==> src/rtl/pipe_pkg.sv <==
`default_nettype none
// ============================================================================
// Module      : pipe_pkg
// Description : Shared definitions for pipeline stage registers. Holds the
//               EX/MEM control struct, field widths and bit offsets, and the
//               no-op control constant loaded on reset, flush and bubble.
// Revision    : 1.0 - initial release
// ============================================================================
package pipe_pkg;

    // EX/MEM control field: one bit per control line, MSB first
    localparam int EXMEM_CTRL_W    = 6;
    localparam int REGWRITE_BIT    = 5;
    localparam int MEMREAD_BIT     = 4;
    localparam int MEMWRITE_BIT    = 3;
    localparam int MEMTOREG_BIT    = 2;
    localparam int SAVEPC_BIT      = 1;
    localparam int HALT_BIT        = 0;

    // EX/MEM data field layout: {alu, store, pc_plus4, funct3, rd}
    localparam int EXMEM_RD_W      = 5;
    localparam int EXMEM_FUNCT3_W  = 3;
    localparam int EXMEM_PC_W      = 16;
    localparam int EXMEM_STORE_W   = 32;
    localparam int EXMEM_ALU_W     = 32;
    localparam int EXMEM_RD_LSB    = 0;
    localparam int EXMEM_FUNCT3_LSB = EXMEM_RD_LSB + EXMEM_RD_W;
    localparam int EXMEM_PC_LSB    = EXMEM_FUNCT3_LSB + EXMEM_FUNCT3_W;
    localparam int EXMEM_STORE_LSB = EXMEM_PC_LSB + EXMEM_PC_W;
    localparam int EXMEM_ALU_LSB   = EXMEM_STORE_LSB + EXMEM_STORE_W;
    localparam int EXMEM_DATA_W    = EXMEM_ALU_LSB + EXMEM_ALU_W;

    typedef struct packed {
        logic reg_write;
        logic mem_read;
        logic mem_write;
        logic mem_to_reg;
        logic save_pc;
        logic halt;
    } exmem_ctrl_t;

    // All control lines deasserted: downstream treats the slot as a no-op
    localparam exmem_ctrl_t CTRL_NOP = '0;

endpackage : pipe_pkg
`default_nettype wire

==> src/rtl/pipe_slot.sv <==
`default_nettype none
// ============================================================================
// Module      : pipe_slot
// Description : One pipeline entry: a valid bit plus control/data registers.
//               Clear invalidates the entry and returns control to CTRL_RST
//               (data is kept, it is don't-care while invalid). Load captures
//               a new entry. Clear wins over load.
// Revision    : 1.0 - initial release
// ============================================================================
module pipe_slot
    import pipe_pkg::*;
#(
    parameter int                CTRL_W   = 6,
    parameter int                DATA_W   = 88,
    parameter logic [CTRL_W-1:0] CTRL_RST = '0
) (
    input  logic              clk,
    input  logic              rst,
    input  logic              i_clear,
    input  logic              i_load,
    input  logic [CTRL_W-1:0] i_ctrl,
    input  logic [DATA_W-1:0] i_data,
    output logic              o_valid,
    output logic [CTRL_W-1:0] o_ctrl,
    output logic [DATA_W-1:0] o_data
);

    logic              r_valid;
    logic [CTRL_W-1:0] r_ctrl;
    logic [DATA_W-1:0] r_data;

    // Entry register: control is forced to CTRL_RST whenever the entry is invalid
    always_ff @(posedge clk or negedge rst) begin
        if (!rst) begin
            r_valid <= 1'b0;
            r_ctrl  <= CTRL_RST;
            r_data  <= '0;
        end else if (i_clear) begin
            r_valid <= 1'b0;
            r_ctrl  <= CTRL_RST;
        end else if (i_load) begin
            r_valid <= 1'b1;
            r_ctrl  <= i_ctrl;
            r_data  <= i_data;
        end
    end

    assign o_valid = r_valid;
    assign o_ctrl  = r_ctrl;
    assign o_data  = r_data;

endmodule : pipe_slot
`default_nettype wire

==> src/rtl/pipe_stage_reg.sv <==
`default_nettype none
// ============================================================================
// Module      : pipe_stage_reg
// Description : Reusable pipeline stage register carrying a control and a
//               data vector with valid/ready handshaking, synchronous flush
//               and bubble insertion (out_ctrl = CTRL_RST while invalid).
//               Build option PIPE_STAGE_SKID_EN adds a skid slot so that
//               in_ready comes straight from a flop; without it the stage is
//               a single slot with in_ready = !out_valid | out_ready.
// Revision    : 1.0 - initial release
// ============================================================================
module pipe_stage_reg
    import pipe_pkg::*;
#(
    parameter int                CTRL_W   = 6,
    parameter int                DATA_W   = 88,
    parameter logic [CTRL_W-1:0] CTRL_RST = '0
) (
    input  logic              clk,
    input  logic              rst,
    input  logic              flush,
    input  logic              in_valid,
    output logic              in_ready,
    input  logic [CTRL_W-1:0] in_ctrl,
    input  logic [DATA_W-1:0] in_data,
    output logic              out_valid,
    input  logic              out_ready,
    output logic [CTRL_W-1:0] out_ctrl,
    output logic [DATA_W-1:0] out_data,
    output logic [1:0]        occupancy
);

    logic w_main_valid;
    logic w_main_load;
    logic w_main_clear;
    logic w_accept;
    logic w_retire;

    assign w_accept  = in_valid & in_ready;
    assign w_retire  = w_main_valid & out_ready;
    assign out_valid = w_main_valid;

`ifdef PIPE_STAGE_SKID_EN

    logic              w_skid_valid;
    logic              w_skid_load;
    logic              w_skid_clear;
    logic              w_main_from_skid;
    logic [CTRL_W-1:0] w_skid_ctrl;
    logic [DATA_W-1:0] w_skid_data;
    logic [CTRL_W-1:0] w_main_ld_ctrl;
    logic [DATA_W-1:0] w_main_ld_data;

    // Registered ready: the skid slot being empty guarantees room for one more
    assign in_ready  = !w_skid_valid;
    assign occupancy = 2'(w_main_valid) + 2'(w_skid_valid);

    // Slot steering: flush kills both; skid refills main before any new entry
    always_comb begin
        w_main_load      = 1'b0;
        w_main_clear     = 1'b0;
        w_main_from_skid = 1'b0;
        w_skid_load      = 1'b0;
        w_skid_clear     = 1'b0;
        if (flush) begin
            w_main_clear = 1'b1;
            w_skid_clear = 1'b1;
        end else if (w_retire && w_skid_valid) begin
            // in_ready is low here, so no new entry can collide with the move
            w_main_load      = 1'b1;
            w_main_from_skid = 1'b1;
            w_skid_clear     = 1'b1;
        end else if (w_accept && (!w_main_valid || w_retire)) begin
            w_main_load = 1'b1;
        end else if (w_accept) begin
            w_skid_load = 1'b1;
        end else if (w_retire) begin
            w_main_clear = 1'b1;
        end
    end

    assign w_main_ld_ctrl = w_main_from_skid ? w_skid_ctrl : in_ctrl;
    assign w_main_ld_data = w_main_from_skid ? w_skid_data : in_data;

    pipe_slot #(
        .CTRL_W   (CTRL_W),
        .DATA_W   (DATA_W),
        .CTRL_RST (CTRL_RST)
    ) u_skid (
        .clk     (clk),
        .rst     (rst),
        .i_clear (w_skid_clear),
        .i_load  (w_skid_load),
        .i_ctrl  (in_ctrl),
        .i_data  (in_data),
        .o_valid (w_skid_valid),
        .o_ctrl  (w_skid_ctrl),
        .o_data  (w_skid_data)
    );

`else

    logic [CTRL_W-1:0] w_main_ld_ctrl;
    logic [DATA_W-1:0] w_main_ld_data;

    // Single slot: room exists when empty or when the head leaves this cycle
    assign in_ready       = !w_main_valid | out_ready;
    assign occupancy      = {1'b0, w_main_valid};
    assign w_main_ld_ctrl = in_ctrl;
    assign w_main_ld_data = in_data;

    // Slot steering: flush wins; a new entry replaces a retiring one in place
    always_comb begin
        w_main_load  = 1'b0;
        w_main_clear = 1'b0;
        if (flush) begin
            w_main_clear = 1'b1;
        end else if (w_accept) begin
            w_main_load = 1'b1;
        end else if (w_retire) begin
            w_main_clear = 1'b1;
        end
    end

`endif

    pipe_slot #(
        .CTRL_W   (CTRL_W),
        .DATA_W   (DATA_W),
        .CTRL_RST (CTRL_RST)
    ) u_main (
        .clk     (clk),
        .rst     (rst),
        .i_clear (w_main_clear),
        .i_load  (w_main_load),
        .i_ctrl  (w_main_ld_ctrl),
        .i_data  (w_main_ld_data),
        .o_valid (w_main_valid),
        .o_ctrl  (out_ctrl),
        .o_data  (out_data)
    );

endmodule : pipe_stage_reg
`default_nettype wire

==> config.mk <==
export PLATFORM = ihp-sg13g2
export DESIGN_NAME = pipe_stage_reg
export DESIGN_NICKNAME = d
export VERILOG_FILES = /design/src/rtl/pipe_pkg.sv /design/src/rtl/pipe_slot.sv /design/src/rtl/pipe_stage_reg.sv
export SDC_FILE = /design/constraint.sdc
export NUM_CORES = 1
export LEC_CHECK = 0
export BUFFER_PORTS_ARGS = -buffer_cell sg13g2_buf_2
export CORE_MARGIN = 20
export CORE_UTILIZATION = 51
export DETAILED_ROUTE_END_ITERATION = 8
export GPL_TIMING_DRIVEN = 0
export PLACE_DENSITY = 0.94
export SYNTH_ARGS = -nofsm -noshare
export SYNTH_HDL_FRONTEND = slang
export SYNTH_SLANG_ARGS = --single-unit
==> constraint.sdc <==
create_clock -name clk -period 3.5 [get_ports clk]
set_clock_uncertainty 0.1 [all_clocks]
set_input_delay 1.05 -clock clk [delete_from_list [all_inputs] [get_ports clk]]
set_output_delay 1.05 -clock clk [all_outputs]
set_load 0.01 [all_outputs]
==> reports/results.tsv, run 1 <==
metric	value	unit
number of cells on the critical path	11	
failing checks	max-fanout violations	
area leader, netlist	dfrbpq_1	
max-fanout violation count	1	
crit path max fanout	8	
Hold Path Origin	u_main.o_ctrl[1]	
layout cell share with drive strength beyond 1	50.4	%
cts hold-fix bufs	0	
total grt overflow	0	
post-synth cell types	14	
antenna violations before repair	0	
hold crit path type	flip-flop to flip-flop	
CP bufs+invs	8	
die span in y	156	um
CTS tree	built	
Num CTS Buffers	17	
post-place instance area	8800	sq um
placed cell count	442	
# setup viols final	0	
peak supply drop	3040	uV
Worst Hold End	u_main.o_ctrl[1]	
mux contribution to synthesized area	23.8	%
Core Footprint	12700	sq um
worst-case clock buffer depth	2	
shortest period the worst path allows	2510	ps
largest family of logic cells by synthesized area	multiplexers	
hold slack	207	ps
vias in the first global route	2831	
crit path launch type	input port	
I/O Buffers	194	
status	finished, violations left	
synthesized area	6850	sq um
Compound-Gate Fraction of Synth Area	0.927	%
Total GRT Usage	8.93	%
cell family with most CP delay	buffers and inverters	
n_taps	0	
Post-Layout Inst Area	9200	sq um
final cell count without fillers	460	
final worst path period share	71.8	%
Routed Antenna Nets	0	
H-tree levels	4	
cell mode on critical path	buf_1	
Logic pwr share	14.6	%
Reg2Reg Depth	10	
Worst R2R Start	u_main.o_valid	
DRC	0	
routed via count	2579	
Worst Path Required	3610	ps
Final #Nets	560	
drt pass-1 iters	4	
Antenna diodes	0	
hpwl dp	13.1	mm
FF+latch count, synth	95	
Relative slew margins	87.3	%
register share of total power	63.2	%
net count after synthesis	321	
final WL	16.2	mm
Starting Density	54.0	%
PD cells	296	nW/um^2
clock share of power	22.3	%
# Max-Cap Violations	0	
leading cell type in the layout, fill and taps excluded	buf_2	
P_int	2240	uW
final hold vios	0	
crit path DAT	2620	ps
slowest CP cell	buf_1	
Synth top area share	67.9	%
RePlAce Congestion	0.597	
post-CTS setup buffers	0	
Die Footprint	24300	sq um
first-iteration detailed-routing DRC count	89	
die width	156	um
Root Driver	buf_4	
Clock Pin Slew Worst Setup and Hold Paths	30	ps
first-pass GRT wire length	23.1	mm
Crit Path Category	input port to flip-flop	
Reg-to-Reg End	u_main.o_data[61]	
total clock sinks	95	
final-report max-slew violation count	0	
fmax	0.398	GHz
Fin Setup TNS	0	ps
I/O Pins	197	
Area Overhead vs Synth	34.2	%
crit end category	flip-flop	
switch share	17.8	%
xor-xnor portion of the synthesized cell area	0	%
Avg Inst Size Synth	30.9	sq um
ranking of synthesized cells by area	dfrbpq_1 (68%), mux2_1 (21%), buf_8 (2.8%)	
simple-gate share of the synthesized area	1.99	%
sequential area share after synthesis	67.9	%
commonest non-fill, non-tap cells in the layout	buf_2 (194), dfrbpq_1 (95), mux2_1 (80)	
Post-Synthesis Cells	222	
RSZ-0062 raised after global routing	no	
Switching Power	484	uW
later-pin clock latency in the skew report	330	ps
CP cell instances	buf_2, nand2b_1, buf_4, buf_1, and2_1, buf_8, buf_16, buf_1, buf_16, buf_1, mux2_1	
largest net degree at the start of global routing	17	
R2R setup slack	1580	ps
Hold Path Cell Cnt	2	
delay of the slowest critical-path stage	270	ps
# rows	29	
Ys Warns	1	
post-CTS sizing	0	
worst-margin pin slew	319	ps
routed len/inst	35.2	um
via/cell ratio	5.61	
Leakage	0.303	uW
## cell families (layout without fill, tap and decap cells)
group                  Yosys count  count (layout)
DFF                             95              95
and+or+nand+nor                 15              15
buffers and inverters           15             253
muxes                           89              89
other                            1               1
AOI/OAI and AO/OA                7               7
## worst max path at each step
| stage | from | endpoint |
|---|---|---|
| 2_1_floorplan | out_ready | in_ready |
| 6_report | out_ready | u_main.o_data[61] |
| 3_5_place_dp | out_ready | u_main.o_data[61] |
| 4_1_cts | out_ready | u_main.o_data[61] |
| 3_3_place_gp | out_ready | in_ready |
| 5_1_grt | out_ready | u_main.o_data[61] |
## Yosys cell counts
cell type / count
tielo: 1
nand3_1: 6
and2_1: 1
buf_1: 2
nor2b_1: 1
dfrbpq_1: 95
mux2_1: 80
inv_1: 1
a21oi_1: 7
nand2b_1: 7
buf_8: 8
buf_4: 1
buf_16: 3
mux2_2: 9
## power groups by stage
| stage | sequential, uW | combinational, uW | clock (uW) |
|---|---|---|---|
| 2_1_floorplan | 1760 | 140 | 0 |
| 3_3_place_gp | 1730 | 382 | 0 |
| 3_5_place_dp | 1730 | 401 | 0 |
| 4_1_cts | 1720 | 402 | 620 |
| 5_1_grt | 1730 | 425 | 653 |
| 6_report | 1720 | 398 | 606 |
## tightest hold or removal path: cells and delay by family (launching register included)
kind	cells	cell delay, ps
AND/OR/NAND/NOR	1	40
flip-flops	1	180
AO/OA/AOI/OAI	1	50
## area by class of cell
class	instances	area, sq um
Sequential cell	95	4650
Fill cell	505	3480
Tie cell	1	7.26
Buffer	14	354
Clock inverter	1	5.44
Inverter	1	5.44
Clock buffer	17	392
Multi-Input combinational cell	111	1830
Timing Repair Buffer	220	1950
## routing by layer
metal | wire length [um] | GRT usage (%) | share of wire, %
Metal4 | 105 | 0 | 0.65
Metal5 | 0 | 0 | 0
Metal2 | 9410 | 24.2 | 58
Metal3 | 6690 | 12.9 | 41
## flip-flops by register name, summed over array words and instances (netlist names)
name and cells:
u_main.o_ctrl 6, u_main.o_data 88, u_main.o_valid 1
## per-stage QoR
step / util, % / total power, uW / worst slack (ps)
floorplan: - / 1900 / 1140
global placement: 67.9 / 2110 / 977
detailed placement: 69.4 / 2130 / 661
CTS: 72.5 / 2750 / 986
global route: 72.5 / 2810 / 909
finish: 72.5 / 2730 / 989
(Power assumes the default switching activity.)
==> run 2, diff against run 1 <==
--- a/config.mk
+++ b/config.mk
@@ -7,10 +7,10 @@
 export LEC_CHECK = 0
 export BUFFER_PORTS_ARGS = -buffer_cell sg13g2_buf_2
 export CORE_MARGIN = 20
-export CORE_UTILIZATION = 51
+export CORE_UTILIZATION = 43
 export DETAILED_ROUTE_END_ITERATION = 8
 export GPL_TIMING_DRIVEN = 0
-export PLACE_DENSITY = 0.94
+export PLACE_DENSITY = 0.85
 export SYNTH_ARGS = -nofsm -noshare
 export SYNTH_HDL_FRONTEND = slang
 export SYNTH_SLANG_ARGS = --single-unit
==> constraint.sdc (replaced) <==
create_clock -name clk -period 2.1 [get_ports clk]
set_clock_uncertainty 0.1 [all_clocks]
set_input_delay 0.63 -clock clk [delete_from_list [all_inputs] [get_ports clk]]
set_output_delay 0.63 -clock clk [all_outputs]
set_load 0.01 [all_outputs]
==> run 2 against run 1 <==
The flow still finishes with violations (max-fanout violations). Hold slack got worse by 6.0 ps. First-iteration DRC count down 29%. Global-route usage shrank 1.4 points. Register-to-register slack got worse by 1200 ps. Sequential power grew 66%. Wire length is 4.3% lower. Flip-flop and latch count is the same.
==> reports/results.tsv, run 2 (synthesis gave the netlist of run 1 again) <==
metric	value	unit	change
Total GRT Usage	7.49	%	-1.4 points
Root Driver	buf_4		
final hold vios	0		unchanged
cts hold-fix bufs	0		unchanged
via/cell ratio	5.47		-2.4%
Routed Antenna Nets	0		unchanged
later-pin clock latency in the skew report	320	ps	about the same
post-CTS sizing	0		unchanged
total length of routed Metal4 wires	96	um	-8.6%
Starting Density	45.0	%	-9.0 points
layout cell share with drive strength beyond 1	50.7	%	+0.22 points
vias in the first global route	2873		+1.5%
first-pass GRT wire length	22.7	mm	-1.8%
die width	166	um	+6.6%
crit path DAT	2040	ps	-580 ps
Metal3 WL	7.05	mm	+5.4%
Relative slew margins	88.9	%	+1.6 points
max FFs per register	88		unchanged
H-tree levels	4		unchanged
final-report max-slew violation count	0		unchanged
commonest non-fill, non-tap cells in the layout	buf_2 (195), dfrbpq_1 (95), mux2_1 (80)		
final WL	15.5	mm	-4.3%
Antenna diodes	0		unchanged
hold crit path type	flip-flop to flip-flop		
largest net degree at the start of global routing	17		unchanged
P_int	3730	uW	+67%
hpwl dp	12.9	mm	-1.0%
register share of total power	63.3	%	about the same
Clock Pin Slew Worst Setup and Hold Paths	40	ps	about the same
first-iteration detailed-routing DRC count	63		-29%
Hold Path Origin	u_main.o_ctrl[3]		
antenna violations before repair	0		unchanged
# Max-Cap Violations	0		unchanged
Final #Nets	560		unchanged
post-CTS setup buffers	0		unchanged
CTS tree	built		
Tot Pwr	4520	uW	+66%
Worst R2R Start	u_main.o_valid		
routed via count	2516		-2.4%
CP Launch Point	out_ready		
final worst path period share	92.2	%	
worst-margin pin slew	279	ps	-39.8 ps
Logic pwr share	14.5	%	about the same
die span in y	166	um	+6.6%
total clock sinks	95		unchanged
clock share of power	22.2	%	about the same
drt pass-1 iters	4		unchanged
max-fanout violation count	1		unchanged
switch share	17.4	%	-0.32 points
# rows	32		+10%
I/O Buffers	194		unchanged
peak supply drop	5160	uV	+69%
RePlAce Congestion	0.617		+3.3%
n_taps	0		unchanged
leading cell type in the layout, fill and taps excluded	buf_2		
Die Footprint	27600	sq um	+14%
fmax	0.516	GHz	
Crit Path Category	input port to flip-flop		
hold slack	201	ps	-5.97 ps
crit path max fanout	8		unchanged
# setup viols final	0		unchanged
shortest period the worst path allows	1940	ps	
RSZ-0062 raised after global routing	no		
PD cells	492	nW/um^2	+66%
failing checks	max-fanout violations		
DRC	0		unchanged
I/O Pins	197		unchanged
status	finished, violations left		
Num CTS Buffers	17		unchanged
routed len/inst	33.7	um	-4.3%
Core Footprint	15200	sq um	+20%
Worst Path Required	2210	ps	-1400 ps
Area Overhead vs Synth	34.3	%	about the same
Metal2 Wirelength	8.36	mm	-11%
Leakage	0.458	uW	+51%
crit path launch type	input port		
crit end category	flip-flop		
total grt overflow	0		unchanged
Switching Power	789	uW	+63%
worst-case clock buffer depth	2		unchanged
[run 2: cell type report]
class / instances / area, sq um
Multi-Input combinational cell: 111 / 1830
Clock inverter: 1 / 5.44
Buffer: 14 / 354
Inverter: 1 / 5.44
Tie cell: 1 / 7.26
Sequential cell: 95 / 4650
Fill cell: 724 / 6010
Timing Repair Buffer: 220 / 1950
Clock buffer: 17 / 392
[run 2: final timing paths]
kind	end	slack [ps]	depth (start not counted)
min	u_main.o_ctrl[3]	200	2
min in group asynchronous	u_main.o_data[42]	530	2
max	u_main.o_data[67]	160	11
max in group asynchronous	u_main.o_data[44]	720	4
min reg2reg	u_main.o_ctrl[3]	200	2
max reg2reg	u_main.o_data[67]	340	10
[run 2: critical path, cell delays in order]
cell and delay [ps]:
buf_2 60, nand2b_1 70, buf_4 90, buf_1 150, and2_1 140, buf_8 110, buf_16 80, buf_2 180
buf_16 120, buf_1 200, mux2_1 210
[run 2: power by group through the flow]
stage / logic [uW] / registers, uW / clock network (uW)
global route: 704 / 2890 / 1080
floorplan: 233 / 2930 / 0
global placement: 639 / 2880 / 0
CTS: 667 / 2870 / 1020
detailed placement: 669 / 2890 / 0
finish: 656 / 2860 / 1000
[run 2: metal layers]
| layer | up-vias | GRT usage (%) | part of all wire [%] |
|---|---|---|---|
| Metal1 | 1334 | - | - |
| Metal2 | 1166 | 18.5 | 54 |
| Metal3 | 16 | 12.2 | 45 |
| Metal4 | 0 | 0 | 0.62 |
| Metal5 | - | 0 | 0 |
[run 2: stage by stage]
stage          setup WS [ps]  setup TNS (ps)  instances  utilization [%]  cell area [sq um]
3_5_place_dp            -340           -5540        442             57.8               8800
5_1_grt                 47.9               0        460             60.5               9200
2_1_floorplan            578               0        222                -               6850
4_1_cts                 9.58               0        460             60.5               9200
3_3_place_gp            11.3               0        416             56.6               8610
6_report                 163               0        460             60.5               9200
==> run 3, diff against run 2 <==
--- a/config.mk
+++ b/config.mk
@@ -7,10 +7,9 @@
 export LEC_CHECK = 0
 export BUFFER_PORTS_ARGS = -buffer_cell sg13g2_buf_2
 export CORE_MARGIN = 20
-export CORE_UTILIZATION = 43
+export CORE_UTILIZATION = 25
 export DETAILED_ROUTE_END_ITERATION = 8
-export GPL_TIMING_DRIVEN = 0
-export PLACE_DENSITY = 0.85
+export PLACE_DENSITY = 0.57
 export SYNTH_ARGS = -nofsm -noshare
 export SYNTH_HDL_FRONTEND = slang
 export SYNTH_SLANG_ARGS = --single-unit
==> run 3 against run 2 <==
The run still ends with max-fanout violations unresolved. Clock power grew 67%. Via count shrank 1.9%. Final area grew 1.5%. Critical path depth shrank 8. First-iteration DRC count grew 19%. Flip-flop and latch count is the same. Final cell count shrank 0.65%. Utilization shrank 26 points. Wire length grew 1.5%. Setup slack gained 240 ps. Register-to-register slack gained 500 ps. Die area grew 53%. Critical endpoint is now in_ready. Largest cell class unchanged.
==> reports/results.tsv, run 3 (synthesis gave the netlist of run 1 again) <==
metric	value	unit	change
DRC	0		unchanged
CTS tree	built		
final worst-path setup slack	406	ps	+243 ps
Num CTS Buffers	17		unchanged
multi-input logic area	1830	sq um	unchanged
Starting Density	25.5	%	-20 points
first-pass GRT wire length	23.3	mm	+2.7%
antenna violations before repair	0		unchanged
I/O Buffers	195		+0.52%
leading cell type in the layout, fill and taps excluded	buf_2		
Reg2Reg Depth	6		-4
R2R setup slack	840	ps	+500 ps
cts hold-fix bufs	0		unchanged
shortest period the worst path allows	1690	ps	-243 ps
max-fanout violation count	1		unchanged
number of cells on the critical path	3		-8
Worst Path Required	1370	ps	-840 ps
# setup viols final	0		unchanged
via/cell ratio	5.40		-1.3%
commonest non-fill, non-tap cells in the layout	buf_2 (196), dfrbpq_1 (95), mux2_1 (80)		
Antenna diodes	0		unchanged
FILL cells	1681		+130%
delay of the slowest critical-path stage	150	ps	-60 ps
final-report max-slew violation count	0		unchanged
CP Launch Point	out_ready		
final hold vios	0		unchanged
vias in the first global route	2986		+3.9%
final worst path period share	80.7	%	-12 points
cell mode on critical path	buf_2		
hpwl dp	13.0	mm	+0.36%
# rows	43		+34%
RSZ-0062 raised after global routing	no		
Total GRT Usage	5.16	%	-2.3 points
crit path max fanout	6		-2
Fin Setup TNS	0	ps	unchanged
Post-Layout Inst Area	9340	sq um	+1.5%
largest net degree at the start of global routing	17		unchanged
hold crit path type	flip-flop to flip-flop		
Relative slew margins	90.6	%	+1.8 points
post-place instance area	8590	sq um	-2.4%
slowest CP cell	nand2b_1		
max FFs per register	88		unchanged
I/O Pins	197		unchanged
post-CTS setup buffers	0		unchanged
Root Driver	buf_8		
routed len/inst	34.4	um	+2.2%
die span in y	206	um	+24%
storage element area	4650	sq um	unchanged
status	finished, violations left		
Crit Path Category	input port to output port		
crit path DAT	960	ps	-1080 ps
Place WS	309	ps	+649 ps
fmax	0.590	GHz	+14%
later-pin clock latency in the skew report	290	ps	-30 ps
final WL	15.7	mm	+1.5%
Final #Nets	557		-0.54%
Reg-to-Reg End	u_main.o_data[61]		
Leakage	1.17	uW	+160%
first-iteration detailed-routing DRC count	75		+19%
routed via count	2468		-1.9%
drt pass-1 iters	4		unchanged
# Max-Cap Violations	0		unchanged
PD cells	554	nW/um^2	+13%
Hold Path Origin	u_main.o_ctrl[2]		
n_taps	0		unchanged
crit path launch type	input port		
post-CTS sizing	0		unchanged
Clock Pin Slew Worst Setup and Hold Paths	30	ps	about the same
Area Overhead vs Synth	36.3	%	
die width	206	um	+24%
total clock sinks	95		unchanged
CP cell instances	buf_2, nand2b_1, buf_2		
worst-margin pin slew	235	ps	-44.1 ps
RePlAce Congestion	0.584		-5.4%
Worst R2R Start	u_main.o_valid		
failing checks	max-fanout violations		
CP bufs+invs	2		-6
peak supply drop	5800	uV	+12%
layout cell share with drive strength beyond 1	49.5	%	-1.2 points
worst-case clock buffer depth	2		unchanged
cell family with most CP delay	buffers and inverters		
total grt overflow	0		unchanged
Routed Antenna Nets	0		unchanged
Core Footprint	26800	sq um	+76%
crit end category	output port		
H-tree levels	4		unchanged
Die Footprint	42200	sq um	+53%
Worst setup endpoint	in_ready		
[run 3: cell count changes in the layout (fill, tap and decap cells not counted)]
cell    previous run  this run
buf_16             3        16
buf_2            195       196
buf_8             24         4
buf_1             27        31
buf_4              2         1
[run 3: layer usage]
layer / wire length [um] / global-route usage (%)
Metal4: 72 / 0
Metal5: 0 / 0
Metal2: 7890 / 11.8
Metal3: 7780 / 9.09
[run 3: through the flow]
step	hold WS, ps	utilization [%]	total power [uW]	std cells
after CTS	205	34.8	5240	457
after floorplan	201	-	3170	222
after detailed placement	196	32.0	3530	439
after global routing	220	34.8	5370	457
after global placement	198	32.0	3530	439
final	201	34.8	5170	457
[run 3: worst min path at each step]
stage                       end  cells after the start  slack (ps)
3_5_place_dp   u_main.o_ctrl[2]                      2         200
3_3_place_gp   u_main.o_ctrl[4]                      2         200
2_1_floorplan  u_main.o_ctrl[0]                      2         200
5_1_grt        u_main.o_ctrl[4]                      2         220
6_report       u_main.o_ctrl[2]                      2         200
4_1_cts        u_main.o_ctrl[2]                      2         210
[run 3: worst register-to-register path, stage delays in order (launching register included)]
cell and delay, ps:
dfrbpq_1 200, nand2b_1 110, and2_1 150, buf_8 100
buf_1 140, buf_2 180, mux2_1 180
[run 3: cell type report]
cell class,count,share of cell area (%)
repair buffers,231,22.4
inverters,1,0.0583
clock buffers,17,8.02
flip-flops and latches,95,49.8
tie cells,1,0.0777
clock inverters,1,0.0583
multi-input cells,111,19.6
[run 3: where the power goes]
part	internal [uW]	switching [uW]	total, uW
Clock	1140	529	1670
Sequential	2780	95.3	2870
Combinational	368	260	627
